==> src/rtl/pipeline_wb_stage_pkg.sv <==
// Shared constants for the MEM/WB boundary: writeback select codes,
// RV32I load funct3 encodings and the writeback FSM state encodings.
package pipeline_wb_stage_pkg;

    localparam logic [1:0] MEMTOREG_ALU  = 2'b00;
    localparam logic [1:0] MEMTOREG_LOAD = 2'b01;
    localparam logic [1:0] MEMTOREG_PC4  = 2'b10;
    localparam logic [1:0] MEMTOREG_IMM  = 2'b11;

    localparam logic [2:0] FUNCT3_LB  = 3'b000;
    localparam logic [2:0] FUNCT3_LH  = 3'b001;
    localparam logic [2:0] FUNCT3_LW  = 3'b010;
    localparam logic [2:0] FUNCT3_LBU = 3'b100;
    localparam logic [2:0] FUNCT3_LHU = 3'b101;

    localparam logic [0:0] WB_RUN  = 1'b0;
    localparam logic [0:0] WB_WAIT = 1'b1;

    // True when the writeback select takes its data from memory
    function automatic logic is_load_sel(input logic [1:0] memtoreg);
        return memtoreg == MEMTOREG_LOAD;
    endfunction

endpackage

==> src/rtl/pipeline_wb_stage_if.sv <==
// MEM-stage result bundle plus the data-memory read response, as seen
// by the writeback stage. The MEM side drives, the WB stage consumes.
interface pipeline_wb_stage_if #(
    parameter int XLEN    = 32,
    parameter int RADDR_W = 5
);
    logic               valid_MEM;
    logic               RegWrite_MEM;
    logic [RADDR_W-1:0] rd_MEM;
    logic [1:0]         MemtoReg_MEM;
    logic [2:0]         funct3_MEM;
    logic [1:0]         addr_lo_MEM;
    logic [XLEN-1:0]    ALU_MEM;
    logic [XLEN-1:0]    PC4_MEM;
    logic [XLEN-1:0]    imm_MEM;
    logic [XLEN-1:0]    dmem_rdata;
    logic               dmem_rvalid;

    modport master (
        output valid_MEM, RegWrite_MEM, rd_MEM, MemtoReg_MEM, funct3_MEM,
               addr_lo_MEM, ALU_MEM, PC4_MEM, imm_MEM, dmem_rdata, dmem_rvalid
    );

    modport slave (
        input  valid_MEM, RegWrite_MEM, rd_MEM, MemtoReg_MEM, funct3_MEM,
               addr_lo_MEM, ALU_MEM, PC4_MEM, imm_MEM, dmem_rdata, dmem_rvalid
    );
endinterface

==> src/rtl/pipeline_wb_stage_load_formatter.sv <==
// Combinational sub-word load extraction: picks the byte/half addressed
// by the low address bits and sign- or zero-extends it. Undefined funct3
// codes produce zero. Misaligned halfwords are not trapped: off[0] is ignored.
module load_formatter
    import pipeline_wb_stage_pkg::*;
#(
    parameter int XLEN = 32
) (
    input  logic [XLEN-1:0] word,
    input  logic [1:0]      off,
    input  logic [2:0]      funct3,
    output logic [XLEN-1:0] data
);

    logic [7:0]  byte_sel;
    logic [15:0] half_sel;

    // Select the addressed byte/half and apply the extension for funct3
    always_comb begin
        byte_sel = word[{off, 3'b000} +: 8];
        half_sel = off[1] ? word[31:16] : word[15:0];
        data     = '0;
        case (funct3)
            FUNCT3_LB:  data = {{(XLEN-8){byte_sel[7]}}, byte_sel};
            FUNCT3_LH:  data = {{(XLEN-16){half_sel[15]}}, half_sel};
            FUNCT3_LW:  data = word;
            FUNCT3_LBU: data = {{(XLEN-8){1'b0}}, byte_sel};
            FUNCT3_LHU: data = {{(XLEN-16){1'b0}}, half_sel};
            default:    data = '0;
        endcase
    end

endmodule

==> src/rtl/pipeline_wb_stage.sv <==
// MEM/WB pipeline register and writeback select for the RV32I pipeline.
// A captured load whose data has not arrived parks the stage in WAIT and
// raises wb_busy until dmem_rvalid delivers the word.
// Optional feature: define WB_INSTRET_EN to build the retired-instruction
// counter on the instret port; otherwise instret is tied to zero.
module pipeline_wb_stage
    import pipeline_wb_stage_pkg::*;
#(
    parameter int XLEN    = 32,
    parameter int RADDR_W = 5,
    parameter int CNT_W   = 64
) (
    input  logic                 clk,
    input  logic                 rst,
    input  logic                 stall_in,
    input  logic                 flush_in,
    pipeline_wb_stage_if.slave   mem,
    output logic [XLEN-1:0]      Data_out_WB,
    output logic [RADDR_W-1:0]   rd_WB,
    output logic                 RegWrite_WB,
    output logic                 wb_busy,
    output logic [CNT_W-1:0]     instret
);

    logic [0:0]         state_q;
    logic               valid_q;
    logic               regwrite_q;
    logic [RADDR_W-1:0] rd_q;
    logic [1:0]         memtoreg_q;
    logic [2:0]         funct3_q;
    logic [1:0]         addr_lo_q;
    logic [XLEN-1:0]    alu_q;
    logic [XLEN-1:0]    pc4_q;
    logic [XLEN-1:0]    imm_q;
    logic [XLEN-1:0]    word_q;
    logic               retired_q;

    logic               capture;
    logic               retire;
    logic               wait_start;
    logic [XLEN-1:0]    load_data;

    assign wb_busy    = (state_q == WB_WAIT);
    assign capture    = !stall_in && !wb_busy;
    assign wait_start = capture && mem.valid_MEM && !flush_in
                        && is_load_sel(mem.MemtoReg_MEM) && !mem.dmem_rvalid;

    // A slot retires in its first RUN cycle only, so a slot held by
    // stall_in writes the register file and counts exactly once.
    assign retire      = valid_q && (state_q == WB_RUN) && !retired_q;
    assign RegWrite_WB = retire && regwrite_q && (rd_q != '0);
    assign rd_WB       = rd_q;

    load_formatter #(.XLEN(XLEN)) u_load_formatter (
        .word   (word_q),
        .off    (addr_lo_q),
        .funct3 (funct3_q),
        .data   (load_data)
    );

    // MEM/WB pipeline register; the memory word is also latched on a late response
    always_ff @(posedge clk) begin
        if (rst) begin
            valid_q    <= 1'b0;
            regwrite_q <= 1'b0;
            rd_q       <= '0;
            memtoreg_q <= MEMTOREG_ALU;
            funct3_q   <= '0;
            addr_lo_q  <= '0;
            alu_q      <= '0;
            pc4_q      <= '0;
            imm_q      <= '0;
            word_q     <= '0;
        end else if (capture) begin
            valid_q    <= mem.valid_MEM && !flush_in;
            regwrite_q <= mem.RegWrite_MEM;
            rd_q       <= mem.rd_MEM;
            memtoreg_q <= mem.MemtoReg_MEM;
            funct3_q   <= mem.funct3_MEM;
            addr_lo_q  <= mem.addr_lo_MEM;
            alu_q      <= mem.ALU_MEM;
            pc4_q      <= mem.PC4_MEM;
            imm_q      <= mem.imm_MEM;
            word_q     <= mem.dmem_rdata;
        end else if (wb_busy && mem.dmem_rvalid) begin
            word_q     <= mem.dmem_rdata;
        end
    end

    // RUN/WAIT sequencing for late data-memory responses
    always_ff @(posedge clk) begin
        if (rst) begin
            state_q <= WB_RUN;
        end else begin
            case (state_q)
                WB_RUN:  if (wait_start) state_q <= WB_WAIT;
                WB_WAIT: if (mem.dmem_rvalid) state_q <= WB_RUN;
                default: state_q <= WB_RUN;
            endcase
        end
    end

    // Marks the held slot as already retired until a new slot is captured
    always_ff @(posedge clk) begin
        if (rst || capture) begin
            retired_q <= 1'b0;
        end else if (retire) begin
            retired_q <= 1'b1;
        end
    end

    // Writeback data select; bubbles are still muxed but never written
    always_comb begin
        Data_out_WB = alu_q;
        case (memtoreg_q)
            MEMTOREG_ALU:  Data_out_WB = alu_q;
            MEMTOREG_LOAD: Data_out_WB = load_data;
            MEMTOREG_PC4:  Data_out_WB = pc4_q;
            MEMTOREG_IMM:  Data_out_WB = imm_q;
            default:       Data_out_WB = alu_q;
        endcase
    end

`ifdef WB_INSTRET_EN
    logic [CNT_W-1:0] instret_q;

    // Retired-instruction counter, one count per retiring slot, wraps
    always_ff @(posedge clk) begin
        if (rst) begin
            instret_q <= '0;
        end else if (retire) begin
            instret_q <= instret_q + CNT_W'(1);
        end
    end

    assign instret = instret_q;
`else
    assign instret = '0;
`endif

endmodule

==> src/flat_wrapper.sv <==
// flat-port wrapper written by rule: the top's interface ports become plain ports
module pipeline_wb_stage_flat import pipeline_wb_stage_pkg::*;
#(
    parameter int XLEN    = 32,
    parameter int RADDR_W = 5,
    parameter int CNT_W   = 64
)
  (clk, rst, stall_in, flush_in, Data_out_WB, rd_WB, RegWrite_WB, wb_busy, instret, mem_valid_MEM, mem_RegWrite_MEM, mem_rd_MEM, mem_MemtoReg_MEM, mem_funct3_MEM, mem_addr_lo_MEM, mem_ALU_MEM, mem_PC4_MEM, mem_imm_MEM, mem_dmem_rdata, mem_dmem_rvalid);
  pipeline_wb_stage_if #(.XLEN(XLEN), .RADDR_W(RADDR_W)) mem_i ();
  input  logic clk;
  input  logic rst;
  input  logic stall_in;
  input  logic flush_in;
  output logic [XLEN-1:0] Data_out_WB;
  output logic [RADDR_W-1:0] rd_WB;
  output logic RegWrite_WB;
  output logic wb_busy;
  output logic [CNT_W-1:0] instret;
  input wire logic [$bits(mem_i.valid_MEM)-1:0] mem_valid_MEM;
  input wire logic [$bits(mem_i.RegWrite_MEM)-1:0] mem_RegWrite_MEM;
  input wire logic [$bits(mem_i.rd_MEM)-1:0] mem_rd_MEM;
  input wire logic [$bits(mem_i.MemtoReg_MEM)-1:0] mem_MemtoReg_MEM;
  input wire logic [$bits(mem_i.funct3_MEM)-1:0] mem_funct3_MEM;
  input wire logic [$bits(mem_i.addr_lo_MEM)-1:0] mem_addr_lo_MEM;
  input wire logic [$bits(mem_i.ALU_MEM)-1:0] mem_ALU_MEM;
  input wire logic [$bits(mem_i.PC4_MEM)-1:0] mem_PC4_MEM;
  input wire logic [$bits(mem_i.imm_MEM)-1:0] mem_imm_MEM;
  input wire logic [$bits(mem_i.dmem_rdata)-1:0] mem_dmem_rdata;
  input wire logic [$bits(mem_i.dmem_rvalid)-1:0] mem_dmem_rvalid;
  assign mem_i.valid_MEM = mem_valid_MEM;
  assign mem_i.RegWrite_MEM = mem_RegWrite_MEM;
  assign mem_i.rd_MEM = mem_rd_MEM;
  assign mem_i.MemtoReg_MEM = mem_MemtoReg_MEM;
  assign mem_i.funct3_MEM = mem_funct3_MEM;
  assign mem_i.addr_lo_MEM = mem_addr_lo_MEM;
  assign mem_i.ALU_MEM = mem_ALU_MEM;
  assign mem_i.PC4_MEM = mem_PC4_MEM;
  assign mem_i.imm_MEM = mem_imm_MEM;
  assign mem_i.dmem_rdata = mem_dmem_rdata;
  assign mem_i.dmem_rvalid = mem_dmem_rvalid;
  pipeline_wb_stage #(.XLEN(XLEN), .RADDR_W(RADDR_W), .CNT_W(CNT_W)) u_core (.clk(clk), .rst(rst), .stall_in(stall_in), .flush_in(flush_in), .mem(mem_i), .Data_out_WB(Data_out_WB), .rd_WB(rd_WB), .RegWrite_WB(RegWrite_WB), .wb_busy(wb_busy), .instret(instret));
endmodule
==> config.mk <==
export PLATFORM = asap7
export DESIGN_NAME = pipeline_wb_stage_flat
export DESIGN_NICKNAME = d
export VERILOG_FILES = /design/src/rtl/pipeline_wb_stage_pkg.sv /design/src/rtl/pipeline_wb_stage_if.sv /design/src/rtl/pipeline_wb_stage_load_formatter.sv /design/src/rtl/pipeline_wb_stage.sv /design/src/flat_wrapper.sv
export SDC_FILE = /design/constraint.sdc
export NUM_CORES = 1
export LEC_CHECK = 0
export BUFFER_PORTS_ARGS = -buffer_cell BUFx2_ASAP7_75t_R
export CAP_MARGIN = 20
export CELL_PAD_IN_SITES_DETAIL_PLACEMENT = 1
export CELL_PAD_IN_SITES_GLOBAL_PLACEMENT = 2
export CORE_MARGIN = 2.5
export CORE_UTILIZATION = 30
export CORNER = TC
export CTS_CLUSTER_SIZE = 24
export DETAILED_ROUTE_END_ITERATION = 7
export PLACE_DENSITY = 0.89
export REMOVE_ABC_BUFFERS = 1
export SLEW_MARGIN = 20
export SYNTH_ARGS = -nofsm -noshare
export SYNTH_HDL_FRONTEND = slang
export SYNTH_HIERARCHICAL = 1
export SYNTH_MINIMUM_KEEP_SIZE = 0
export SYNTH_SLANG_ARGS = --single-unit
==> constraint.sdc <==
# times in ps, capacitances in fF
create_clock -name clk -period 360 [get_ports clk]
set_input_delay 90 -clock clk [delete_from_list [all_inputs] [get_ports clk]]
set_output_delay 90 -clock clk [all_outputs]
set_load 1 [all_outputs]
## Word-level counts from Yosys, hierarchy flattened

Index checks and enable logic that the tools add are counted.

| storage, ports and cells | value |
|---|---|
| flip-flop bits (word level) | 144 |
| logic and storage cells | 51 |

| cells by class | value |
|---|---|
| equality and inequality tests | 8 |
| shift-type cells | 1 |
| muxes and demuxes | 8 |
| bitwise gates (word level) | 1 |
| reduce and logical (&&, ||, !) cells | 21 |

Operators by type and width:

| kind | count |
|---|---|
| 32-bit one-hot mux with 5 select lines | 1 |
| 32-bit one-hot mux with 4 select lines | 1 |
| 32-bit two-way mux | 2 |
| 32-bit by 6-bit variable part select with 8-bit output | 1 |
| 16-bit two-way mux | 1 |
| 1-bit logical AND | 11 |
| 3-bit == test (second input constant) | 2 |
| 1-bit logical NOT | 5 |
| 5-bit nonzero test | 1 |
| 2-bit by 1-bit == test with 1-bit output (second input constant) | 2 |
| 2-bit == test (second input constant) | 2 |
| 3-bit by 1-bit == test with 1-bit output (second input constant) | 1 |
| 3-bit by 2-bit == test with 1-bit output (second input constant) | 1 |
| 3-bit logical NOT | 1 |
| 2-bit logical NOT | 1 |
| 1-bit two-way mux | 2 |
| 1-bit one-hot mux with 2 select lines | 1 |
| 2-bit nonzero test | 1 |
| 1-bit logical OR | 1 |
| 1-bit inverter | 1 |

## Longest topological paths before layout

Gate-level depths: netlist of the first run.

| logic depth | value |
|---|---|
| word-level depth | 8 |
| gate-level depth with buffers | 9 |
| depth with buffers taken out | 7 |

## Hierarchy

Netlist of the first run, hierarchy kept.

Modules (own cells, without submodules):

| module | instances | cells each | area an instance (um^2) | seq. area each (um^2) |
|---|---|---|---|---|
| pipeline_wb_stage | 1 | 857 | 103.183 | 41.990 |
| load_formatter | 1 | 99 | 11.139 | 0.000 |

## Worst setup path before layout of the first run

Ideal clock, no wire load.

| timing | value |
|---|---|
| path kind | register to output |
| from | register u_core.addr_lo_q[1] |
| to | output port Data_out_WB[18] |
| data arrival time | 268.2 ps |
| required time | 270.0 ps |
| slack | 1.8 ps |
| stages on the path, launching flop included | 10 |
| buffers on the path | 2 |
| cells stage by stage | DFFHQNx1 INVx1 BUFx6f AND2x4 AO21x2 AO22x2 BUFx6f OA211x2 AO21x1 AO21x1 |

| between the ends | value |
|---|---|
| cells in the longest elaborated chain, start to end | 3 |

Ends and longest elaborated chain:

| what | RTL line | text |
|---|---|---|
| start: declaration | pipeline_wb_stage.sv:31 | `logic [1:0] addr_lo_q;` |
| start signal: assignment | pipeline_wb_stage.sv:80 | `addr_lo_q <= mem.addr_lo_MEM;` |
| 32-bit by 6-bit variable part select with 8-bit output or 16-bit two-way mux (tied branches) | pipeline_wb_stage_load_formatter.sv:20, pipeline_wb_stage_load_formatter.sv:21 |  |
| 32-bit one-hot mux with 5 select lines (*) | pipeline_wb_stage_load_formatter.sv:23 | `case (funct3)` |
| net u_core.load_data[18] | pipeline_wb_stage.sv:41 | `logic [XLEN-1:0] load_data;` |
| 32-bit one-hot mux with 4 select lines (*) | pipeline_wb_stage.sv:115 | `case (memtoreg_q)` |
| end: declaration | flat_wrapper.sv:14 | `output logic [XLEN-1:0] Data_out_WB;` |

Mark *: on every way through the listed nets, which the timed path passes. The rest lies on a longest branch.

## Worst setup path after layout of the first run

| timing | value |
|---|---|
| from | register u_core.addr_lo_q[1] |
| to | output port Data_out_WB[16] |

The elaborated chain is that of the path after synthesis.

==> results.py, run 1 <==
metrics = {
    "logic_synthesis": {
        "ys_seq_elements": 144,
        "synth_top_area_cell": "DFFHQNx1",
        "netlist.area_leader.share_pct": 36.7,
        "synthCells": 956,
        "synth_cell_type_count": 26,
        "synth.avg_cell_area_sq_um": 0.120,
        "ys_seq_area_share_pct": 36.7,
        "yosys-top-cells-area": "DFFHQNx1 37%, OA211x2 19%, AO21x1 15%",
        "yosys_warnings": 34,
        "syn_area_sq_um": 114,
    },
    "routing": {
        "finalWirelength_microns": 3660,
        "avgViaCountPerCell": 7.29,
        "wl_per_cell_microns": 2.89,
        "drt_iter0_drc": 181,
        "ant_nets": 0,
        "firstDrtPassIters": 4,
        "via_count": 9231,
        "route.detailed.drc": 0,
    },
    "floorplan": {
        "die_x_microns": 24.5,
        "io-pin-count": 250,
        "core_sq_um": 373,
        "start_util_pct": 30.7,
        "chipHeight_microns": 24.5,
        "die-area_sq_um": 601,
        "rows": 71,
    },
    "final_layout": {
        "final_common_cell": "AO21x1",
        "drive_gt1_share_pct": 46.3,
        "final_cell_mix": "191 x AO21x1, 190 x OA211x2, 165 x BUFx2",
        "antenna_cells": 0,
        "syn2layout_area_growth_pct": 17.4,
        "fin_cells": 1267,
        "nNetsFinal": 1259,
        "finish.utilization_pct": 36.0,
    },
    "timing": {
        "setup_tns_ps": -2931,
        "rsz0062_at_grt": "yes",
        "skew_ps": 4.67,
        "final-setup-viol-count": 32,
        "setup_slack_ps": -102,
        "maxSlewViolCount": 0,
        "slew_headroom_pct": 27.2,
        "hold_viol_final": 0,
        "clock.fmax_ghz": 2.17,
        "tightest_slew_ps": 233,
        "finalCritPeriodShare_pct": 128,
        "fin_crit_ps": 462,
    },
    "clock_tree": {
        "cts.sinks": 144,
        "clk_pin_slew_ps": 17,
        "htree_levels": 4,
        "hold_buffers": 0,
        "cts-root-buf": "BUFx4",
        "clk_latency_ps": 86,
        "cts_buffers": 17,
        "cts_tree": "built",
        "clock_tree.buffer_depth": 2,
    },
    "grt": {
        "grt_remaining_overflow": 0,
        "grt_pass1_vias": 8760,
        "grt_start_max_net_pins": 80,
        "grt_pass1_wl_microns": 5260,
        "track_usage_pct": 7.09,
    },
    "min_path": {
        "hp-class": "in2reg",
        "holdPathStages": 2,
        "hold_end": "u_core/pc4_q[23]",
        "hold_start": "mem_PC4_MEM[23]",
    },
    "worst_setup_path": {
        "cp-end-kind": "output port",
        "rr_startpoint": "u_core/wb_busy",
        "critical-path-max-stage-delay_ps": 56,
        "rrSetupSlack_ps": 60,
        "rr_endpoint": "u_core/word_q[28]",
        "cp_max_fo": 12,
        "critical_path.cell_chain": "INVx2 > AND2x4 > AO21x2 > AO22x2 > BUFx6f > OA211x2 > AO21x1 > AO21x1 > BUFx3",
        "crit_path_start_kind": "flip-flop",
        "critPathSlowestCell": "DFFHQNx1",
        "cpMostUsedCell": "AO21x1",
        "r2r_cells": 4,
        "cp_data_arrival_time_ps": 372,
        "cp.required_ps": 270,
        "crit_type": "reg2out",
    },
    "outcome": {
        "status": "finished with violations",
        "violations": "negative setup slack",
    },
    "power": {
        "peakVddDrop_mv": 3.93,
        "powerDensity_nw_per_um2": 10200,
        "p_leak_nw": 118,
    },
    "place": {
        "dpl.hpwl_microns": 2680,
        "io_buffers": 185,
        "dp.cells": 1233,
        "globalplace.congestion": 0.530,
    },
    "run": {
        "cap_violations": 0,
    },
}
-- timing repair --
item / CTS / global route
setup endpoints to repair: 32 / 32
gates resized for setup: 32 / 0
pin swaps: 15 / 4
setup buffers: 1 / 1
cloned: 1 / 0
-- kinds of logic (layout without fill, tap and decap cells) --
| group | count (synthesis) | in the layout | share of synthesized area (%) |
|---|---|---|---|
| AOI/OAI and AO/OA | 418 | 419 | 38.5 |
| buffers and inverters | 272 | 377 | 15.1 |
| DFF | 144 | 144 | 36.7 |
| and+or+nand+nor | 121 | 121 | 9.59 |
| other | 1 | 64 | 0.0383 |
-- cell type report --
| type | count | area (sq um) |
|---|---|---|
| clock buffer | 25 | 5.80 |
| clock inverter | 7 | 0.598 |
| fill | 2299 | 238 |
| inverter | 121 | 5.50 |
| multi-input combinational | 540 | 55.2 |
| sequential | 144 | 42.0 |
| tap | 142 | 4.14 |
| tie | 64 | 2.80 |
| timing repair buffer | 224 | 18.1 |
-- worst max-delay path, delay by kind of cell, from the launching register on --
family	cells	cell delay, ps
AOI/OAI and AO/OA	5	143
DFF	1	56
and+or+nand+nor	1	22
buffers and inverters	3	62
-- cell usage after synthesis --
library cell	count
AO22x2	1
BUFx3	7
AND2x2	44
NOR2x1	1
INVx5	1
BUFx6f	11
AO21x1	191
AO22x1	16
INVx2	1
TIELOx1	1
OAI21x1	1
OA31x2	1
AO32x1	6
AO21x2	2
AO222x2	9
DFFHQNx1	144
AND2x4	1
OA211x2	190
NAND2x1	64
INVx1	119
AND3x1	4
NAND2x2	3
AOI21x1	1
AND5x1	3
BUFx2	133
NOR2x2	1
-- sequential cells by signal, indices dropped and copies added, names as in the netlist --
register	count
u_core/alu_q	32
u_core/imm_q	32
u_core/pc4_q	32
u_core/word_q	32
u_core/rd_WB	5
u_core/funct3_q	3
u_core/addr_lo_q	2
u_core/memtoreg_q	2
u_core/regwrite_q	1
u_core/retired_q	1
u_core/valid_q	1
u_core/wb_busy	1
-- worst max path at each step --
stage	start	to	slack [ps]	cells after the start
floorplan	u_core/wb_busy	u_core/word_q[0]	-362	3
global placement	u_core/addr_lo_q[1]	Data_out_WB[19]	-14	8
detailed placement	u_core/addr_lo_q[1]	Data_out_WB[19]	-20	8
CTS	u_core/addr_lo_q[1]	Data_out_WB[19]	-106	9
global route	u_core/addr_lo_q[1]	Data_out_WB[24]	-119	9
finish	u_core/addr_lo_q[1]	Data_out_WB[16]	-102	9
-- per-stage QoR --
step / power (mW) / hold WS (ps) / setup WS [ps] / cell area, sq um
after floorplan: 0.733 / 63.3 / -362 / 105
after global placement: 0.812 / 66.0 / -13.7 / 127
after detailed placement: 0.815 / 65.4 / -20.2 / 127
after CTS: 1.37 / 28.9 / -106 / 134
after global routing: 1.40 / 25.5 / -119 / 134
final: 1.36 / 33.9 / -102 / 134
-- per-layer routing --
| metal | routed length, microns | up-vias | global-route usage [%] |
|---|---|---|---|
| M4 | 424 | 176 | 4.44 |
| M6 | 0 | 0 | 0 |
| M7 | 0 | - | 0 |
| M5 | 372 | 4 | 4.71 |
| M2 | 1410 | 5013 | 14.5 |
| M3 | 1460 | 504 | 11.7 |
| M1 | - | 3534 | - |
-- power by group --
part / total, mW / switching [mW] / leakage, nW / internal [mW]
sequential: 0.523 / 0.0145 / 32.9 / 0.508
combinational: 0.282 / 0.129 / 75.8 / 0.153
clock: 0.559 / 0.208 / 9.58 / 0.351
Power figures use the tool's default switching activity.
==> run 2: changes to the inputs <==
--- a/config.mk
+++ b/config.mk
@@ -16,6 +16,7 @@
 export DETAILED_ROUTE_END_ITERATION = 7
 export PLACE_DENSITY = 0.89
 export REMOVE_ABC_BUFFERS = 1
+export SKIP_LAST_GASP = 1
 export SLEW_MARGIN = 20
 export SYNTH_ARGS = -nofsm -noshare
 export SYNTH_HDL_FRONTEND = slang
==> results.py, run 2 (synthesis gave the netlist of run 1 again) <==
metrics = {
    "outcome": {
        "status": "finished with violations",
        "violations": "negative setup slack",
    },
    "routing": {
        "dr_wl_m4_microns": 426,
        "via_count": 9241,
        "drt_iter0_drc": 194,
        "wl_m2_microns": 1400,
        "firstDrtPassIters": 4,
        "ant_nets": 0,
        "route.detailed.drc": 0,
        "wl_per_cell_microns": 2.89,
        "avgViaCountPerCell": 7.29,
        "wl_m3_microns": 1460,
        "finalWirelength_microns": 3660,
    },
    "place": {
        "io_buffers": 185,
        "dpl_cell_area_sq_um": 127,
        "dp.cells": 1233,
        "dpl.hpwl_microns": 2680,
        "globalplace.congestion": 0.530,
    },
    "power": {
        "peakVddDrop_mv": 3.92,
        "swShare_pct": 25.7,
        "seqPwrFrac_pct": 38.4,
        "pwr-share-comb_pct": 20.5,
        "powerDensity_nw_per_um2": 10200,
        "p_leak_nw": 118,
        "p_switching_uw": 350,
        "clkPwrFrac_pct": 41.0,
        "p_int_mw": 1.01,
        "p_total_mw": 1.36,
    },
    "timing": {
        "fin_crit_ps": 462,
        "skew_ps": 4.70,
        "hold_viol_final": 0,
        "final-setup-viol-count": 32,
        "clock.fmax_ghz": 2.16,
        "slew_headroom_pct": 28.2,
        "maxSlewViolCount": 0,
        "finalCritPeriodShare_pct": 128,
        "setup_tns_ps": -2926,
        "rsz0062_at_grt": "yes",
        "tightest_slew_ps": 230,
        "setup_slack_ps": -102,
    },
    "floorplan": {
        "core_sq_um": 373,
        "chipHeight_microns": 24.5,
        "die_x_microns": 24.5,
        "rows": 71,
        "io-pin-count": 250,
        "start_util_pct": 30.7,
        "die-area_sq_um": 601,
    },
    "clock_tree": {
        "cts-root-buf": "BUFx4",
        "htree_levels": 4,
        "cts_tree": "built",
        "clock_tree.buffer_depth": 2,
        "clk_latency_ps": 86,
        "cts_buffers": 17,
        "cts.sinks": 144,
        "clk_pin_slew_ps": 18,
    },
    "grt": {
        "grt_remaining_overflow": 0,
        "grt_pass1_vias": 8758,
        "grt_pass1_wl_microns": 5260,
        "track_usage_pct": 7.10,
        "grt_start_max_net_pins": 80,
    },
    "min_path": {
        "hp-class": "in2reg",
        "hold_start": "mem_PC4_MEM[1]",
    },
    "final_layout": {
        "drive_gt1_share_pct": 46.3,
        "finalInstanceArea_sq_um": 134,
        "final_cell_mix": "191 x AO21x1, 190 x OA211x2, 178 x BUFx2",
        "finish.utilization_pct": 35.9,
        "fin_cells": 1267,
        "final_common_cell": "AO21x1",
        "syn2layout_area_growth_pct": 17.2,
        "nNetsFinal": 1259,
        "antenna_cells": 0,
    },
    "worst_setup_path": {
        "crit_path_start_kind": "flip-flop",
        "critPathLaunch": "u_core/addr_lo_q[1]",
        "cp.required_ps": 270,
        "crit_type": "reg2out",
        "cp-end-kind": "output port",
        "cp_max_fo": 12,
        "cp_data_arrival_time_ps": 372,
        "rr_startpoint": "u_core/wb_busy",
    },
    "run": {
        "cap_violations": 0,
    },
}
[run 2: cell count changes in the layout (fill, tap and decap cells not counted)]
cell	before	now
BUFx2	165	178
BUFx3	47	35
BUFx6f	11	10
[run 2: critical path: stages (launching register included)]
cell and delay, ps:
DFFHQNx1 56, INVx2 17, AND2x4 22, AO21x2 31, AO22x2 36, BUFx6f 26, OA211x2 33, AO21x1 22
AO21x1 21, BUFx2 20
[run 2: routing by layer]
metal | up-vias | GRT usage [%] | part of all wire (%)
M1 | 3534 | - | -
M3 | 526 | 11.7 | 40
M7 | - | 0 | 0
M4 | 175 | 4.45 | 12
M2 | 5002 | 14.5 | 38
M6 | 0 | 0 | 0
M5 | 4 | 4.71 | 10
[run 2: area by class of cell]
cell class	count	area [sq um]
Clock buffer	25	5.80
Clock inverter	7	0.598
Fill cell	2299	239
Inverter	121	5.50
Multi-Input combinational cell	540	55.2
Sequential cell	144	42.0
Tap cell	142	4.14
Tie cell	64	2.80
Timing Repair Buffer	224	17.8
[run 2: worst paths after layout]
check,endpoint,slack (ps),cells past startpoint
setup / recovery,Data_out_WB[16],-102,9
hold / removal,u_core/pc4_q[1],34,2
setup reg to reg,u_core/word_q[28],59,4
hold reg to reg,u_core/retired_q,64,2
[run 2: timing repair]
action,CTS,global route
pin swaps,15,3
endpoints found under the setup margin,32,32
setup buffers,1,1
resized for setup,17,1
hold buffers,0,0
gates cloned,1,0
[run 2: through the flow]
step | hold slack, ps | worst slack (ps)
3_3_place_gp | 66.0 | -13.7
4_1_cts | 28.9 | -106
3_5_place_dp | 65.4 | -20.2
5_1_grt | 25.5 | -120
6_report | 34.1 | -102
2_1_floorplan | 63.3 | -362
[run 2: power groups by stage]
| stage | Sequential [mW] | Clock [mW] | Combinational, mW |
|---|---|---|---|
| 6_report | 0.523 | 0.558 | 0.280 |
| 5_1_grt | 0.523 | 0.581 | 0.298 |
| 4_1_cts | 0.523 | 0.565 | 0.282 |
| 3_5_place_dp | 0.537 | 0 | 0.277 |
| 3_3_place_gp | 0.537 | 0 | 0.275 |
| 2_1_floorplan | 0.543 | 0 | 0.190 |
==> run 3: changes to the inputs <==
--- a/config.mk
+++ b/config.mk
@@ -5,7 +5,7 @@
 export SDC_FILE = /design/constraint.sdc
 export NUM_CORES = 1
 export LEC_CHECK = 0
-export BUFFER_PORTS_ARGS = -buffer_cell BUFx2_ASAP7_75t_R
+export BUFFER_PORTS_ARGS = -buffer_cell BUFx4_ASAP7_75t_R
 export CAP_MARGIN = 20
 export CELL_PAD_IN_SITES_DETAIL_PLACEMENT = 1
 export CELL_PAD_IN_SITES_GLOBAL_PLACEMENT = 2
@@ -15,6 +15,7 @@
 export CTS_CLUSTER_SIZE = 24
 export DETAILED_ROUTE_END_ITERATION = 7
 export PLACE_DENSITY = 0.89
+export RECOVER_POWER = 100
 export REMOVE_ABC_BUFFERS = 1
 export SKIP_LAST_GASP = 1
 export SLEW_MARGIN = 20
==> results.py, run 3 (synthesis gave the netlist of run 1 again) <==
metrics = {
    "outcome": {
        "status": "finished with violations",
        "violations": "negative setup slack",
    },
    "final_layout": {
        "final_cell_mix": "190 x AO21x1, 190 x OA211x2, 155 x BUFx4",
        "fin_cells": 1270,
        "antenna_cells": 0,
        "nNetsFinal": 1262,
        "syn2layout_area_growth_pct": 23.0,
        "seqCellArea_sq_um": 42.0,
        "multi_input_area_sq_um": 55.2,
        "fill_cells": 2240,
        "drive_gt1_share_pct": 46.5,
    },
    "worst_setup_path": {
        "cp_data_arrival_time_ps": 376,
        "r2r_cells": 5,
        "rr_startpoint": "u_core/wb_busy",
        "cp_max_fo": 8,
        "rrSetupSlack_ps": 22,
        "rr_endpoint": "u_core/word_q[31]",
        "critPathLaunch": "u_core/addr_lo_q[1]",
        "cp-end-kind": "output port",
        "crit_type": "reg2out",
        "crit_path_start_kind": "flip-flop",
        "cp.required_ps": 270,
    },
    "place": {
        "place_ws_ps": -27.8,
        "io_buffers": 185,
        "globalplace.congestion": 0.525,
        "dpl.hpwl_microns": 2670,
        "dp.cells": 1233,
    },
    "grt": {
        "grt_start_max_net_pins": 88,
        "grt_remaining_overflow": 0,
        "grt_pass1_wl_microns": 5380,
        "track_usage_pct": 7.24,
        "grt_pass1_vias": 8856,
    },
    "timing": {
        "rsz0062_at_grt": "yes",
        "skew_ps": 4.91,
        "tightest_slew_ps": 254,
        "final-setup-viol-count": 32,
        "setup_slack_ps": -106,
        "finalCritPeriodShare_pct": 129,
        "hold_viol_final": 0,
        "fin_crit_ps": 466,
        "maxSlewViolCount": 0,
        "slew_headroom_pct": 20.5,
        "clock.fmax_ghz": 2.15,
    },
    "floorplan": {
        "core_sq_um": 373,
        "die-area_sq_um": 601,
        "die_x_microns": 24.5,
        "chipHeight_microns": 24.5,
        "rows": 71,
        "io-pin-count": 250,
        "start_util_pct": 30.7,
    },
    "routing": {
        "drt_iter0_drc": 214,
        "avgViaCountPerCell": 7.16,
        "ant_nets": 0,
        "finalWirelength_microns": 3690,
        "route.detailed.drc": 0,
        "via_count": 9091,
        "wl_per_cell_microns": 2.91,
        "firstDrtPassIters": 4,
    },
    "clock_tree": {
        "cts_tree": "built",
        "cts-root-buf": "BUFx4",
        "htree_levels": 4,
        "cts_buffers": 17,
        "clock_tree.buffer_depth": 2,
        "clk_pin_slew_ps": 17,
        "cts.sinks": 144,
        "clk_latency_ps": 85,
    },
    "min_path": {
        "hold_end": "u_core/pc4_q[1]",
        "holdPathStages": 2,
        "hp-class": "in2reg",
        "hold_start": "mem_PC4_MEM[1]",
    },
    "run": {
        "cap_violations": 0,
    },
    "power": {
        "p_leak_nw": 130,
        "p_total_mw": 1.43,
        "peakVddDrop_mv": 3.61,
        "powerDensity_nw_per_um2": 10100,
    },
}
run 3: changes by cell type in the layout (fill, tap and decap cells not counted), sizes merged:
cell,before,now
AO21,194,193
BUF,249,256
CKINVDC,0,1
INV,128,124
run 3: layout make-up:
cell class | count | share of cell area, %
multi-input combinational | 539 | 39.2
sequential | 144 | 29.9
timing repair buffer | 228 | 17.0
clock buffer | 28 | 4.63
inverter | 121 | 3.90
tap | 142 | 2.94
tie | 64 | 1.99
clock inverter | 4 | 0.425
run 3: power breakdown:
part	internal, mW	total [mW]	switching [mW]
clock network	0.388	0.595	0.207
registers	0.508	0.523	0.0142
logic	0.177	0.309	0.132
run 3: repair_timing:
| action | 4_1_cts | 5_1_grt |
|---|---|---|
| hold buffers | 0 | 0 |
| setup buffers | 1 | 5 |
| pin swaps | 20 | 8 |
| endpoints found under the setup margin | 32 | 33 |
| resized for setup | 45 | 5 |
run 3: worst max-delay path by stage:
stage,end,slack (ps),cells past startpoint
after floorplan,u_core/word_q[0],-362,3
after global placement,Data_out_WB[24],-23,9
after detailed placement,Data_out_WB[20],-28,9
after CTS,Data_out_WB[31],-114,9
after global routing,Data_out_WB[31],-125,9
final,Data_out_WB[16],-106,9
run 3: per-stage QoR:
stage | hold slack [ps] | setup TNS [ps] | util [%] | instance area (sq um)
after CTS | 36.6 | -3298 | 37.8 | 141
after global routing | 33.2 | -3679 | 37.7 | 141
final | 42.3 | -3107 | 37.7 | 141
after global placement | 65.4 | -570 | 35.6 | 133
after detailed placement | 66.3 | -694 | 35.6 | 133
after floorplan | 63.3 | -54993 | - | 105
run 3: routing by layer:
| metal | vias to the layer above | global-route usage [%] | share of wire (%) | wire length (microns) |
|---|---|---|---|---|
| M1 | 3538 | - | - | - |
| M2 | 4863 | 15.2 | 39 | 1450 |
| M3 | 489 | 12.1 | 41 | 1500 |
| M4 | 191 | 4.07 | 10 | 378 |
| M5 | 10 | 4.63 | 9.9 | 365 |
| M6 | 0 | 0 | 0.027 | 1 |
| M7 | - | 0 | 0 | 0 |
run 3: worst max-delay path, cell delays in order (launching register included):
cell,delay (ps)
DFFHQNx1,54
INVx2,16
AND2x4,21
AO21x2,27
AO22x2,46
BUFx6f,30
OA211x2,32
AO21x1,22
AO21x1,22
BUFx4f,19
